[src/rtl/and_bist_sequencer_if.sv]
// and_bist_sequencer_if: start/clear controls, AND-stage operands/result and BIST status.
interface and_bist_sequencer_if #(
    parameter int ERR_W = 8
);
    logic             start;
    logic             clr_err;
    logic             c;
    logic             a;
    logic             b;
    logic             busy;
    logic             done;
    logic             pass;
    logic             fail_valid;
    logic [1:0]       fail_idx;
    logic [ERR_W-1:0] err_count;
    modport master (
        input  start, clr_err, c,
        output a, b, busy, done, pass, fail_valid, fail_idx, err_count
    );
    modport slave (
        output start, clr_err, c,
        input  a, b, busy, done, pass, fail_valid, fail_idx, err_count
    );
endinterface

[src/rtl/and_bist_sequencer.sv]
// and_bist_sequencer: self-checking BIST driving a 2-input AND stage through all four vectors.
// Define AND_BIST_CONTINUOUS_EN to loop passes forever instead of a single run per start.
module and_bist_sequencer #(
    parameter int SETTLE_CYCLES = 2,
    parameter int ERR_W         = 8
) (
    input logic                 clk,
    input logic                 rst,
    and_bist_sequencer_if.master bus
);
    typedef enum logic [1:0] {IDLE, SETTLE, CHECK, DONE} state_t;
    localparam int CW = SETTLE_CYCLES > 1 ? $clog2(SETTLE_CYCLES) : 1;
    localparam logic [CW-1:0] CNT_LAST = CW'(SETTLE_CYCLES - 1);
    localparam logic [ERR_W-1:0] ERR_MAX = '1;
    state_t           state, state_n;
    logic [CW-1:0]    cnt, cnt_n;
    logic [1:0]       vec, vec_n;
    logic             pass_q, pass_n;
    logic             fv_q, fv_n;
    logic [1:0]       fidx_q, fidx_n;
    logic [ERR_W-1:0] err_q, err_n;
    logic             mis;
    assign mis            = (state == CHECK) && (bus.c != (vec[1] & vec[0]));
    assign bus.a          = vec[1];
    assign bus.b          = vec[0];
    assign bus.busy       = state != IDLE;
    assign bus.done       = state == DONE;
    assign bus.pass       = pass_q;
    assign bus.fail_valid = fv_q;
    assign bus.fail_idx   = fidx_q;
    assign bus.err_count  = err_q;
    always_ff @(posedge clk or posedge rst) begin
        if (rst) begin
            state  <= IDLE;
            cnt    <= '0;
            vec    <= '0;
            pass_q <= 1'b0;
            fv_q   <= 1'b0;
            fidx_q <= '0;
            err_q  <= '0;
        end else begin
            state  <= state_n;
            cnt    <= cnt_n;
            vec    <= vec_n;
            pass_q <= pass_n;
            fv_q   <= fv_n;
            fidx_q <= fidx_n;
            err_q  <= err_n;
        end
    end
    // clr_err wins over a same-edge mismatch increment
    always_comb begin
        state_n = state;
        cnt_n   = cnt;
        vec_n   = vec;
        pass_n  = pass_q;
        fv_n    = fv_q || mis;
        fidx_n  = (mis && !fv_q) ? vec : fidx_q;
        err_n   = bus.clr_err ? '0 : (mis && err_q != ERR_MAX) ? err_q + 1'b1 : err_q;
        case (state)
            IDLE: begin
                if (bus.start) begin
                    state_n = SETTLE;
                    cnt_n   = '0;
                    vec_n   = '0;
                    pass_n  = 1'b0;
                    fv_n    = 1'b0;
                    fidx_n  = '0;
                end
            end
            SETTLE: begin
                cnt_n   = cnt + 1'b1;
                state_n = (cnt == CNT_LAST) ? CHECK : SETTLE;
            end
            CHECK: begin
                if (vec == 2'd3) begin
                    state_n = DONE;
                    pass_n  = !fv_n;
                end else begin
                    state_n = SETTLE;
                    vec_n   = vec + 1'b1;
                    cnt_n   = '0;
                end
            end
            DONE: begin
`ifdef AND_BIST_CONTINUOUS_EN
                state_n = SETTLE;
                cnt_n   = '0;
                vec_n   = '0;
                fv_n    = 1'b0;
                fidx_n  = '0;
`else
                state_n = IDLE;
`endif
            end
            default: state_n = IDLE;
        endcase
    end
endmodule

[src/flat_wrapper.sv]
// flat-port wrapper written by rule: the top's interface ports become plain ports
module and_bist_sequencer_flat 
#(
    parameter int SETTLE_CYCLES = 2,
    parameter int ERR_W         = 8
)
  (clk, rst, bus_start, bus_clr_err, bus_c, bus_a, bus_b, bus_busy, bus_done, bus_pass, bus_fail_valid, bus_fail_idx, bus_err_count);
  and_bist_sequencer_if #(.ERR_W(ERR_W)) bus_i ();
  input logic clk;
  input logic rst;
  input wire logic [$bits(bus_i.start)-1:0] bus_start;
  input wire logic [$bits(bus_i.clr_err)-1:0] bus_clr_err;
  input wire logic [$bits(bus_i.c)-1:0] bus_c;
  output wire logic [$bits(bus_i.a)-1:0] bus_a;
  output wire logic [$bits(bus_i.b)-1:0] bus_b;
  output wire logic [$bits(bus_i.busy)-1:0] bus_busy;
  output wire logic [$bits(bus_i.done)-1:0] bus_done;
  output wire logic [$bits(bus_i.pass)-1:0] bus_pass;
  output wire logic [$bits(bus_i.fail_valid)-1:0] bus_fail_valid;
  output wire logic [$bits(bus_i.fail_idx)-1:0] bus_fail_idx;
  output wire logic [$bits(bus_i.err_count)-1:0] bus_err_count;
  assign bus_i.start = bus_start;
  assign bus_i.clr_err = bus_clr_err;
  assign bus_i.c = bus_c;
  assign bus_a = bus_i.a;
  assign bus_b = bus_i.b;
  assign bus_busy = bus_i.busy;
  assign bus_done = bus_i.done;
  assign bus_pass = bus_i.pass;
  assign bus_fail_valid = bus_i.fail_valid;
  assign bus_fail_idx = bus_i.fail_idx;
  assign bus_err_count = bus_i.err_count;
  and_bist_sequencer #(.SETTLE_CYCLES(SETTLE_CYCLES), .ERR_W(ERR_W)) u_core (.clk(clk), .rst(rst), .bus(bus_i));
endmodule
[config.mk]
export PLATFORM = ihp-sg13g2
export DESIGN_NAME = and_bist_sequencer_flat
export DESIGN_NICKNAME = d
export VERILOG_FILES = /design/src/rtl/and_bist_sequencer_if.sv /design/src/rtl/and_bist_sequencer.sv /design/src/flat_wrapper.sv
export SDC_FILE = /design/constraint.sdc
export NUM_CORES = 1
export LEC_CHECK = 0
export BUFFER_PORTS_ARGS = -buffer_cell sg13g2_buf_2
export CAP_MARGIN = 5
export CELL_PAD_IN_SITES_DETAIL_PLACEMENT = 1
export CELL_PAD_IN_SITES_GLOBAL_PLACEMENT = 2
export CORE_MARGIN = 22
export CORE_UTILIZATION = 30
export DETAILED_ROUTE_END_ITERATION = 8
export PLACE_DENSITY = 0.67
export SLEW_MARGIN = 20
export SYNTH_ARGS = -nofsm -noshare
export SYNTH_HDL_FRONTEND = slang
export SYNTH_SLANG_ARGS = --single-unit
[constraint.sdc]
create_clock -name clk -period 2.57 [get_ports clk]
set_input_delay 0.3855 -clock clk [delete_from_list [all_inputs] [get_ports clk]]
set_output_delay 0.3855 -clock clk [all_outputs]
set_load 0.02 [all_outputs]
[Word level (Yosys, flattened, before mapping)]
Index checks and enable logic that the tools add are counted.
Word-level totals
  logic and storage cells: 53
  output and inout port bits: 16
  register bits after elaboration: 17
Operators by class
  equal/unequal tests: 9
  add/subtract/negate cells: 3
  mux-type cells: 19
  bitwise gates (word level): 1
  reductions and logical operators: 14
Operators by type and width (count)
  2-to-1 mux 2 bit: 8
  2-to-1 mux 8 bit: 2
  AND reduction 3 bit: 3
  adder 8 x 1 -> 8 bit (second input constant): 1
  != test 8 bit (second input constant): 1
  one-hot mux 2 bit (4 select lines): 1
  == test 2 bit (second input constant): 3
  != test 2 bit (second input constant): 3
  nonzero test 2 bit: 3
  2-to-1 mux 1 bit: 5
  one-hot mux 2 bit (2 select lines): 1
  logical AND 1 bit: 3
  one-hot mux 1 bit (3 select lines): 1
  nonzero test 3 bit: 1
  adder 2 x 1 -> 2 bit (second input constant): 1
  == test 2 x 1 -> 1 bit (second input constant): 1
  logical NOT 1 bit: 2
  logical NOT 2 bit: 1
  one-hot mux 1 bit (2 select lines): 1
  adder 1 bit (second input constant): 1
  AND 1 bit: 1
  logical OR 1 bit: 1
  != test 1 bit: 1

[Longest topological paths before layout]
Gate-level depths: netlist of the first run.
  depth in word-level cells: 7
  gate-level depth with buffers: 5

[Worst setup path before layout of the first run]
OpenSTA, ideal clock, no wires.
  path kind: register to register
  start point: reg u_core.vec[0]
  end point: reg u_core.err_q[3], in the netlist u_core.bus.err_count[3]
  data arrival time: 845 ps
  period minus slack after synthesis: 983 ps
  path slack: 1587 ps
  cell stages (with the launch flop): 6
  data required time: 2432 ps
  cell sequence: dfrbpq_1 > nand2_2 > xnor2_1 > buf_4 > nand3_1 > a221oi_1
On the way
  word-level cells in the longest chain between the ends: 5
Ends and longest elaborated chain
  from (decl): RTL line and_bist_sequencer.sv:17  | logic [1:0] vec, vec_n;
  from (signal assigned): RTL line and_bist_sequencer.sv:44  | vec <= vec_n;
  AND 1 bit: RTL line and_bist_sequencer.sv:23  | assign mis = (state == CHECK) && (bus.c != (vec[1] & vec[0]));
  != test 1 bit: RTL line and_bist_sequencer.sv:23
  logical AND 1 bit: RTL line and_bist_sequencer.sv:23
  logical AND 1 bit: RTL line and_bist_sequencer.sv:59  | err_n = bus.clr_err ? '0 : (mis && err_q != ERR_MAX) ? err_q + 1'b1 : err_q;
  nonzero test 2 bit (no source line)
  to (signal assigned): RTL line and_bist_sequencer.sv:48  | err_q <= err_n;
  to (decl): RTL line and_bist_sequencer.sv:21  | logic [ERR_W-1:0] err_q, err_n;
Every way passes these cells.
A chain may end at the register's enable or synchronous reset.

[Worst setup path in the final report of the first run]
  start point: reg u_core.state[1]
  end point: out bus_done
On the way
  word-level cells in the longest chain between the ends: 1
Ends and longest elaborated chain
  from (decl): RTL line and_bist_sequencer.sv:15  | state_t state, state_n;
  from (signal assigned): RTL line and_bist_sequencer.sv:42  | state <= state_n;
  == test 2 bit: RTL line and_bist_sequencer.sv:27  | assign bus.done = state == DONE;
  to (decl): RTL line flat_wrapper.sv:17  | output wire logic [$bits(bus_i.done)-1:0] bus_done;
Every way passes these cells.

==> results.py, run 1 <==
metrics = {
    "floorplan": {
        "start_util_pct": 30.9,
        "dieArea_um2": 13800,
        "nWellTaps": 0,
        "die_h_um": 117,
        "die_w_um": 117,
        "row_count": 19,
        "ios": 21,
        "core_um2": 5240,
    },
    "global_route": {
        "grt-ovfl-total": 0,
        "track_usage_pct": 3.43,
        "antenna_found_initial": 0,
        "grt_pass1_wl_um": 5030,
        "first_global_vias": 783,
        "grt_max_degree": 9,
    },
    "worst_setup_path": {
        "path_buf_inv": 2,
        "start_kind": "register",
        "slowest_delay_ps": 190,
        "worstSetupPathType": "register to output port",
        "cp.arrival_ps": 780,
        "path_cells": "buf_1 > and2_1 > buf_2",
        "crit_slowest_cell": "dfrbpq_1",
        "reg2reg_from": "u_core.vec[0]",
        "cp-startpoint": "u_core.state[1]",
        "path_delay_family": "buffers and inverters",
        "cp_max_fo": 8,
        "cp-end-kind": "output port",
        "crit_required_ps": 2180,
    },
    "power": {
        "power_frac_clock_pct": 18.5,
        "peakVddDrop_v": 0.00312,
        "internal-power_uw": 571,
        "power_density_nw_per_um2": 399,
        "p_switching_uw": 191,
        "p_leak_uw": 0.203,
        "p_comb_share_pct": 22.9,
        "p_sw_share_pct": 25.1,
        "seqPwrFrac_pct": 58.6,
    },
    "routing": {
        "num_vias": 761,
        "via_per_inst": 6.04,
        "drt_iter0_markers": 36,
        "avgRoutedWirePerCell_um": 25.2,
        "drc": 0,
        "antenna_left": 0,
        "wirelength_um": 3170,
        "firstDrtPassIters": 4,
    },
    "clocking": {
        "cts_tree": "done",
        "ctsHoldBuffers": 0,
        "cts_resized": 0,
        "cts.sinks": 17,
        "clk_latency_ps": 190,
        "cts_setup_buffers": 0,
        "numCtsBuffers": 5,
        "clkTransAtPathRegs_ps": 40,
        "clockRootBuffer": "buf_4",
        "cts_max_level": 2,
        "cts_buffer_depth": 2,
    },
    "yosys": {
        "syn_area_um2": 1620,
        "synth_nets": 99,
        "yosys_warnings": 1,
        "ys_types": 28,
        "avgSynthCellArea_um2": 17.2,
        "ys_seq_elements": 17,
        "synthFlopType": "dfrbpq_1",
        "syn-instance-count": 94,
        "ys_seq_area_share_pct": 51.5,
    },
    "cells_and_area": {
        "syn2layout_area_growth_pct": 18.0,
        "final_util_pct": 36.5,
        "layout.nets": 130,
        "drive_gt1_share_pct": 24.6,
        "n_antenna_cell": 0,
        "fill_cells": 382,
    },
    "sta": {
        "hold_viol": 0,
        "drv_slew": 0,
        "tns_ps": 0,
        "worstMarginPinSlew_ps": 224,
        "fin_crit_ps": 1170,
        "max_slew_margin_pct": 91.1,
        "skew_ps": 5.80,
        "final-setup-viol-count": 0,
        "fin_crit_sh_pct": 45.3,
        "rsz0062_at_grt": "no",
        "fmax_mhz": 858,
        "drv_fanout": 0,
    },
    "outcome": {
        "outcome": "finished, final reports clean",
    },
    "place": {
        "dp_hpwl_um": 2510,
        "globalplace.congestion": 0.492,
        "portBuffers": 20,
    },
    "run": {
        "max_cap_violations": 0,
    },
    "min_path": {
        "min-delay-start": "u_core.bus.pass",
        "min_path_type": "register to register",
    },
}
==> through the flow <==
stage                     total power, uW  hold WS [ps]  setup WS [ps]  cell area [um2]  instances
after floorplan                       564           272           1590             1620         94
after global placement                628           292           1380             1820        118
after detailed placement              631           292           1360             1820        118
after CTS                             772           303           1390             1910        126
after global routing                  805           325           1330             1910        126
final                                 762           302           1400             1910        126
==> final cells by class <==
class / instances / area [um2] / area share, %
Sequential cell: 17 / 833 / 43.6
Timing Repair Buffer: 26 / 225 / 11.8
Multi-Input combinational cell: 69 / 731 / 38.3
Clock inverter: 3 / 16.3 / 0.855
Clock buffer: 5 / 72.6 / 3.80
Inverter: 6 / 32.7 / 1.71
==> synth_stat cells (2+ instances only) <==
library cell / number / area share, %
mux2_1: 4 / 4.5
o21ai_1: 7 / 3.9
and4_1: 3 / 2.7
a21oi_1: 9 / 5.0
nand3_1: 4 / 2.2
nor2b_1: 2 / 1.1
nand4_1: 3 / 2.0
nor2_1: 3 / 1.3
and3_1: 2 / 1.6
or2_1: 3 / 1.7
and2_1: 6 / 3.4
nor3_1: 6 / 3.4
inv_1: 6 / 2.0
dfrbpq_1: 17 / 51
nor3_2: 2 / 2.0
nand2b_1: 4 / 2.2
nand2_1: 2 / 0.90
==> registers in the layout, summed over array words and instances (netlist names) <==
signal                 count
u_core.cnt                 1
u_core.bus.fail_idx        2
u_core.bus.fail_valid      1
u_core.bus.pass            1
u_core.state               2
u_core.bus.err_count       8
u_core.vec                 2
==> cells by family (layout without fill, tap and decap cells) <==
kind of cell    after synthesis  count (layout)  synth area share [%]
mux                           4               4                  4.48
compound gates               19              19                  11.3
xor+xnor                      2               2                  1.79
simple gates                 44              44                  27.6
buf+inv                       8              40                  3.36
flops                        17              17                  51.5
==> routing by layer <==
metal   global-route usage [%]  wire length (um)
Metal2                    9.24              1850
Metal5                       0                 0
Metal3                    5.01              1320
Metal4                       0                 2
==> layout by cell type, fill, tap and decap left out, types with 2 or more instances in the layout <==
cell type | Yosys | layout
o21ai_1 | 7 | 7
mux2_1 | 4 | 4
nor3_1 | 6 | 6
and3_1 | 2 | 2
nor3_2 | 2 | 2
nand2b_1 | 4 | 4
nand4_1 | 3 | 3
buf_2 | 0 | 20
or2_1 | 3 | 3
nor2b_1 | 2 | 2
inv_1 | 6 | 9
buf_1 | 1 | 6
and4_1 | 3 | 3
nor2_1 | 3 | 3
buf_4 | 1 | 5
a21oi_1 | 9 | 9
nand2_1 | 2 | 2
and2_1 | 6 | 6
nand3_1 | 4 | 4
dfrbpq_1 | 17 | 17
==> worst reg2reg max path, stage by stage (launching register included) <==
cell,delay (ps)
dfrbpq_1,250
nand2_2,120
xnor2_1,190
buf_1,190
nand3_1,120
mux2_1,150
==> power by group through the flow <==
stage,Sequential (uW),Clock (uW),Combinational [uW]
6_report,447,141,175
3_5_place_dp,451,0,180
5_1_grt,451,158,196
4_1_cts,447,146,180
2_1_floorplan,468,0,96.3
3_3_place_gp,451,0,177
==> final timing paths <==
kind / to / slack (ps) / cells past startpoint
worst max-delay path: bus_done / 1400 / 3
max in group asynchronous: u_core.bus.err_count[5] / 1600 / 4
worst min-delay path: u_core.bus.pass / 300 / 2
worst min register to register: u_core.bus.pass / 300 / 2
min in group asynchronous: u_core.bus.fail_idx[1] / 430 / 2
worst max register to register: u_core.bus.err_count[5] / 1450 / 5
Power figures use the tool's default switching activity.
==> run 2: changes to the inputs <==
--- a/config.mk
+++ b/config.mk
@@ -12,7 +12,7 @@
 export CORE_MARGIN = 22
 export CORE_UTILIZATION = 30
 export DETAILED_ROUTE_END_ITERATION = 8
-export PLACE_DENSITY = 0.67
+export PLACE_DENSITY = 0.7
 export SLEW_MARGIN = 20
 export SYNTH_ARGS = -nofsm -noshare
 export SYNTH_HDL_FRONTEND = slang
==> constraint.sdc (replaced) <==
create_clock -name clk -period 1 [get_ports clk]
set_input_delay 0.15 -clock clk [delete_from_list [all_inputs] [get_ports clk]]
set_output_delay 0.15 -clock clk [all_outputs]
set_load 0.02 [all_outputs]
==> run 2 against run 1 <==
Compared with the run above: first-iteration DRC count is 58% lower; sequential power grew to 2.6 times the previous value; final area increased by 4.8%; die area unchanged; critical endpoint is now u_core.bus.err_count[5].
==> results.py, run 2 (synthesis results as in run 1) <==
metrics = {
    "outcome": {
        "outcome": "finished, final reports clean",
    },
    "sta": {
        "fmax_mhz": 1080,
        "drv_slew": 0,
        "worst_slack_ps": 77.3,
        "rsz0062_at_grt": "no",
        "skew_ps": 3.30,
        "hold_viol": 0,
        "fin_crit_sh_pct": 92.3,
        "worstMarginPinSlew_ps": 227,
        "fin_crit_ps": 923,
        "drv_fanout": 0,
        "tns_ps": 0,
        "final-setup-viol-count": 0,
        "max_slew_margin_pct": 91.0,
    },
    "power": {
        "p_leak_uw": 0.196,
        "seqPwrFrac_pct": 57.6,
        "p_switching_uw": 495,
        "p_sw_share_pct": 25.0,
        "power_frac_clock_pct": 18.3,
        "power_density_nw_per_um2": 986,
        "design_power_total_uw": 1980,
        "p_comb_share_pct": 24.1,
        "peakVddDrop_v": 0.0146,
        "internal-power_uw": 1480,
    },
    "cells_and_area": {
        "final_cell_mix": "23 x buf_2, 17 x dfrbpq_1, 15 x buf_1",
        "final_util_pct": 38.2,
        "syn2layout_area_growth_pct": 23.8,
        "seqCellArea_um2": 833,
        "layout.nets": 142,
        "final_cells": 138,
        "drive_gt1_share_pct": 24.6,
        "layout_commonest_cell": "buf_2",
        "multi_input_area_um2": 731,
        "largest_register_ffs": 8,
        "n_antenna_cell": 0,
        "fill_cells": 392,
    },
    "place": {
        "dp.cells": 129,
        "globalplace.congestion": 0.497,
        "post-place-ws_ps": 65.4,
        "portBuffers": 20,
        "dp_hpwl_um": 2740,
    },
    "routing": {
        "metal4_length_um": 20,
        "wirelength_um": 3500,
        "metal3_length_um": 1590,
        "wl_metal2_um": 1890,
        "num_vias": 811,
        "drt_iter0_markers": 15,
        "firstDrtPassIters": 3,
        "drc": 0,
        "antenna_left": 0,
        "avgRoutedWirePerCell_um": 25.3,
        "via_per_inst": 5.88,
    },
    "global_route": {
        "track_usage_pct": 3.66,
        "first_global_vias": 860,
        "grt_pass1_wl_um": 5560,
        "grt-ovfl-total": 0,
        "antenna_found_initial": 0,
        "grt_max_degree": 9,
    },
    "clocking": {
        "cts.sinks": 17,
        "clk_latency_ps": 180,
        "numCtsBuffers": 5,
        "cts_tree": "done",
        "cts_max_level": 2,
        "ctsHoldBuffers": 0,
        "clockRootBuffer": "buf_4",
        "cts_buffer_depth": 2,
        "clkTransAtPathRegs_ps": 40,
    },
    "worst_setup_path": {
        "cp_max_fo": 4,
        "crit_required_ps": 1070,
        "path_cells": "nand4_1 > buf_2 > nor2_2 > nand3_1 > mux2_1",
        "start_kind": "register",
        "crit_slowest_cell": "dfrbpq_1",
        "path_buf_inv": 1,
        "slowest_delay_ps": 210,
        "path_delay_family": "simple AND/OR/NAND/NOR gates",
        "worstSetupPathType": "register to register",
        "cp-end-kind": "register",
        "cp.arrival_ps": 990,
    },
    "floorplan": {
        "nWellTaps": 0,
        "dieArea_um2": 13800,
        "core_um2": 5240,
        "start_util_pct": 30.9,
        "die_w_um": 117,
        "ios": 21,
        "row_count": 19,
        "die_h_um": 117,
    },
    "min_path": {
        "min_path_type": "input port to register",
    },
    "run": {
        "max_cap_violations": 0,
    },
}
[run 2: cell types whose count changed in the layout (fill, tap and decap cells not counted)]
cell | previous run | this run
buf_2 | 20 | 23
buf_1 | 6 | 15
[run 2: final timing paths]
kind | from | to | slack [ps] | cells past startpoint
worst min-delay path | bus_clr_err | u_core.bus.err_count[2] | 140 | 2
max in group asynchronous | rst | u_core.vec[1] | 520 | 3
worst min register to register | u_core.cnt | u_core.state[0] | 300 | 1
worst max register to register | u_core.bus.err_count[3] | u_core.bus.err_count[5] | 80 | 5
min in group asynchronous | rst | u_core.state[1] | 180 | 2
worst max-delay path | u_core.bus.err_count[3] | u_core.bus.err_count[5] | 80 | 5
[run 2: power by group through the flow]
| stage | clock network (uW) | logic (uW) | registers (uW) |
|---|---|---|---|
| final | 362 | 476 | 1140 |
| after global placement | 0 | 481 | 1150 |
| after detailed placement | 0 | 486 | 1150 |
| after CTS | 369 | 489 | 1140 |
| after global routing | 403 | 535 | 1150 |
| after floorplan | 0 | 248 | 1200 |
[run 2: repair_timing]
| item | 4_1_cts | 5_1_grt |
|---|---|---|
| gates resized for setup | 0 | 1 |
| endpoints found under the setup margin | 0 | 5 |
| setup buffers | 0 | 1 |
[run 2: area by class of cell]
type / instances / share of cell area, %
timing repair buffer: 38 / 15.9
multi-input combinational: 69 / 36.5
sequential: 17 / 41.6
inverter: 6 / 1.63
clock buffer: 5 / 3.62
clock inverter: 3 / 0.815
[run 2: through the flow]
stage                     hold slack [ps]  cell area [um2]
final                                 144             2000
after global routing                  156             2000
after CTS                             140             1990
after detailed placement              294             1900
after global placement                286             1900
after floorplan                       272             1620
[run 2: routing by layer]
layer	up-vias	part of all wire [%]	GRT usage, %
Metal4	0	0.57	0
Metal2	375	54	9.07
Metal1	432	-	-
Metal3	4	45	5.97
Metal5	-	0	0
==> run 3: changes to the inputs <==
--- a/config.mk
+++ b/config.mk
@@ -12,6 +12,7 @@
 export CORE_MARGIN = 22
 export CORE_UTILIZATION = 30
 export DETAILED_ROUTE_END_ITERATION = 8
+export HOLD_SLACK_MARGIN = 0.03
 export PLACE_DENSITY = 0.7
 export SLEW_MARGIN = 20
 export SYNTH_ARGS = -nofsm -noshare
==> constraint.sdc (replaced) <==
create_clock -name clk -period 1 [get_ports clk]
set_input_delay 0 -clock clk [delete_from_list [all_inputs] [get_ports clk]]
set_output_delay 0 -clock clk [all_outputs]
set_load 0.02 [all_outputs]
==> run 3 against run 2 <==
Compared with the run above: core utilization increased by 0.38 points; critical path depth unchanged; global-route usage increased by 0.089 points; fmax decreased by 1.4%; wire length increased by 1.1%; final cell count increased by 1.4%; critical path type unchanged; largest cell class unchanged; highest routed layer unchanged.
==> results.py, run 3 (synthesis results as in run 1) <==
metrics = {
    "clocking": {
        "cts_max_level": 2,
        "numCtsBuffers": 5,
        "cts_buffer_depth": 2,
        "cts_tree": "done",
        "clk_latency_ps": 190,
        "clkTransAtPathRegs_ps": 40,
        "clockRootBuffer": "buf_4",
        "cts.sinks": 17,
    },
    "sta": {
        "hold_viol": 0,
        "drv_slew": 0,
        "skew_ps": 3.98,
        "tns_ps": 0,
        "fin_crit_sh_pct": 93.5,
        "drv_fanout": 0,
        "fin_crit_ps": 935,
        "final-setup-viol-count": 0,
        "max_slew_margin_pct": 90.5,
        "worstMarginPinSlew_ps": 239,
        "fmax_mhz": 1070,
        "worst_slack_ps": 64.7,
        "rsz0062_at_grt": "no",
    },
    "global_route": {
        "grt_max_degree": 9,
        "grt-ovfl-total": 0,
        "first_global_vias": 864,
        "grt_pass1_wl_um": 5670,
        "antenna_found_initial": 0,
        "track_usage_pct": 3.75,
    },
    "routing": {
        "metal3_length_um": 1590,
        "firstDrtPassIters": 4,
        "wirelength_um": 3540,
        "via_per_inst": 5.72,
        "wl_metal2_um": 1920,
        "top_layer_used": "Metal4",
        "drc": 0,
        "avgRoutedWirePerCell_um": 25.3,
        "antenna_left": 0,
        "num_vias": 801,
        "drt_iter0_markers": 47,
        "metal4_length_um": 21,
    },
    "worst_setup_path": {
        "path_cells": "nand2_2 > xnor2_1 > buf_1 > nand3_1 > mux2_1",
        "path_delay_family": "simple AND/OR/NAND/NOR gates",
        "cp.arrival_ps": 1010,
        "crit_slowest_cell": "dfrbpq_1",
        "crit_required_ps": 1070,
        "worstSetupPathType": "register to register",
        "cp_max_fo": 7,
        "start_kind": "register",
        "cp-end-kind": "register",
        "path_buf_inv": 1,
        "slowest_delay_ps": 190,
    },
    "floorplan": {
        "nWellTaps": 0,
        "die_h_um": 117,
        "start_util_pct": 30.9,
        "core_um2": 5240,
        "row_count": 19,
        "ios": 21,
        "die_w_um": 117,
        "dieArea_um2": 13800,
    },
    "min_path": {
        "min_path_type": "input port to async pin",
    },
    "outcome": {
        "outcome": "finished, final reports clean",
    },
    "cells_and_area": {
        "final_util_pct": 38.6,
        "layout_commonest_cell": "buf_2",
        "drive_gt1_share_pct": 22.9,
        "fill_cells": 393,
        "final_cell_mix": "21 x buf_2, 18 x buf_1, 17 x dfrbpq_1",
        "largest_register_ffs": 8,
        "n_antenna_cell": 0,
        "layout.nets": 144,
        "syn2layout_area_growth_pct": 25.0,
        "stdcell_area_um2": 2020,
    },
    "power": {
        "design_power_total_uw": 1980,
        "p_sw_share_pct": 25.2,
        "peakVddDrop_v": 0.00557,
        "power_density_nw_per_um2": 980,
        "power_frac_clock_pct": 18.5,
        "p_comb_share_pct": 24.1,
        "seqPwrFrac_pct": 57.4,
        "internal-power_uw": 1480,
        "p_switching_uw": 500,
        "p_leak_uw": 0.195,
    },
    "place": {
        "dp_hpwl_um": 2760,
        "portBuffers": 20,
        "post-place-ws_ps": 56.1,
        "place_area_um2": 1900,
        "globalplace.congestion": 0.497,
    },
    "run": {
        "max_cap_violations": 0,
    },
}
-- run 3: cell types whose count changed in the layout (fill, tap and decap cells not counted) --
cell and delta:
buf_2 -2, buf_1 +3, dlygate4sd3_1 +1
-- run 3: cell type report --
cell class	instances	area [um2]	share of cell area, %
Inverter	6	32.7	1.61
Timing Repair Buffer	40	337	16.7
Clock buffer	5	72.6	3.59
Multi-Input combinational cell	69	731	36.1
Sequential cell	17	833	41.2
Clock inverter	3	16.3	0.807
-- run 3: worst paths after layout --
path	endpoint	from	cells past startpoint	slack (ps)
min in group clk	u_core.cnt	bus_start	4	40
max	u_core.bus.err_count[5]	u_core.vec[0]	5	60
max in group asynchronous	u_core.bus.err_count[6]	rst	3	660
min	u_core.state[1]	rst	2	30
min reg2reg	u_core.state[0]	u_core.cnt	1	300
max reg2reg	u_core.bus.err_count[5]	u_core.vec[0]	5	60
-- run 3: metrics by stage --
| stage | hold slack, ps | instances |
|---|---|---|
| 6_report | 34.1 | 140 |
| 5_1_grt | 40.7 | 140 |
| 4_1_cts | 35.1 | 138 |
| 3_5_place_dp | 188 | 129 |
| 3_3_place_gp | 185 | 129 |
| 2_1_floorplan | 146 | 94 |
-- run 3: timing repair --
item	CTS	global route
hold endpoints to repair	1	0
hold buffers	1	0
resized for setup	0	1
setup buffers	0	2
setup endpoints to repair	0	2
-- run 3: power by group through the flow --
stage | clock (uW) | combinational (uW) | sequential, uW
final | 367 | 478 | 1140
after global routing | 401 | 534 | 1150
after detailed placement | 0 | 487 | 1150
after floorplan | 0 | 248 | 1200
after global placement | 0 | 481 | 1150
after CTS | 376 | 492 | 1140
-- run 3: per-layer routing --
metal | global-route usage [%] | vias up
Metal4 | 0 | 0
Metal2 | 9.48 | 364
Metal3 | 5.97 | 2
Metal1 | - | 435
Metal5 | 0 | -
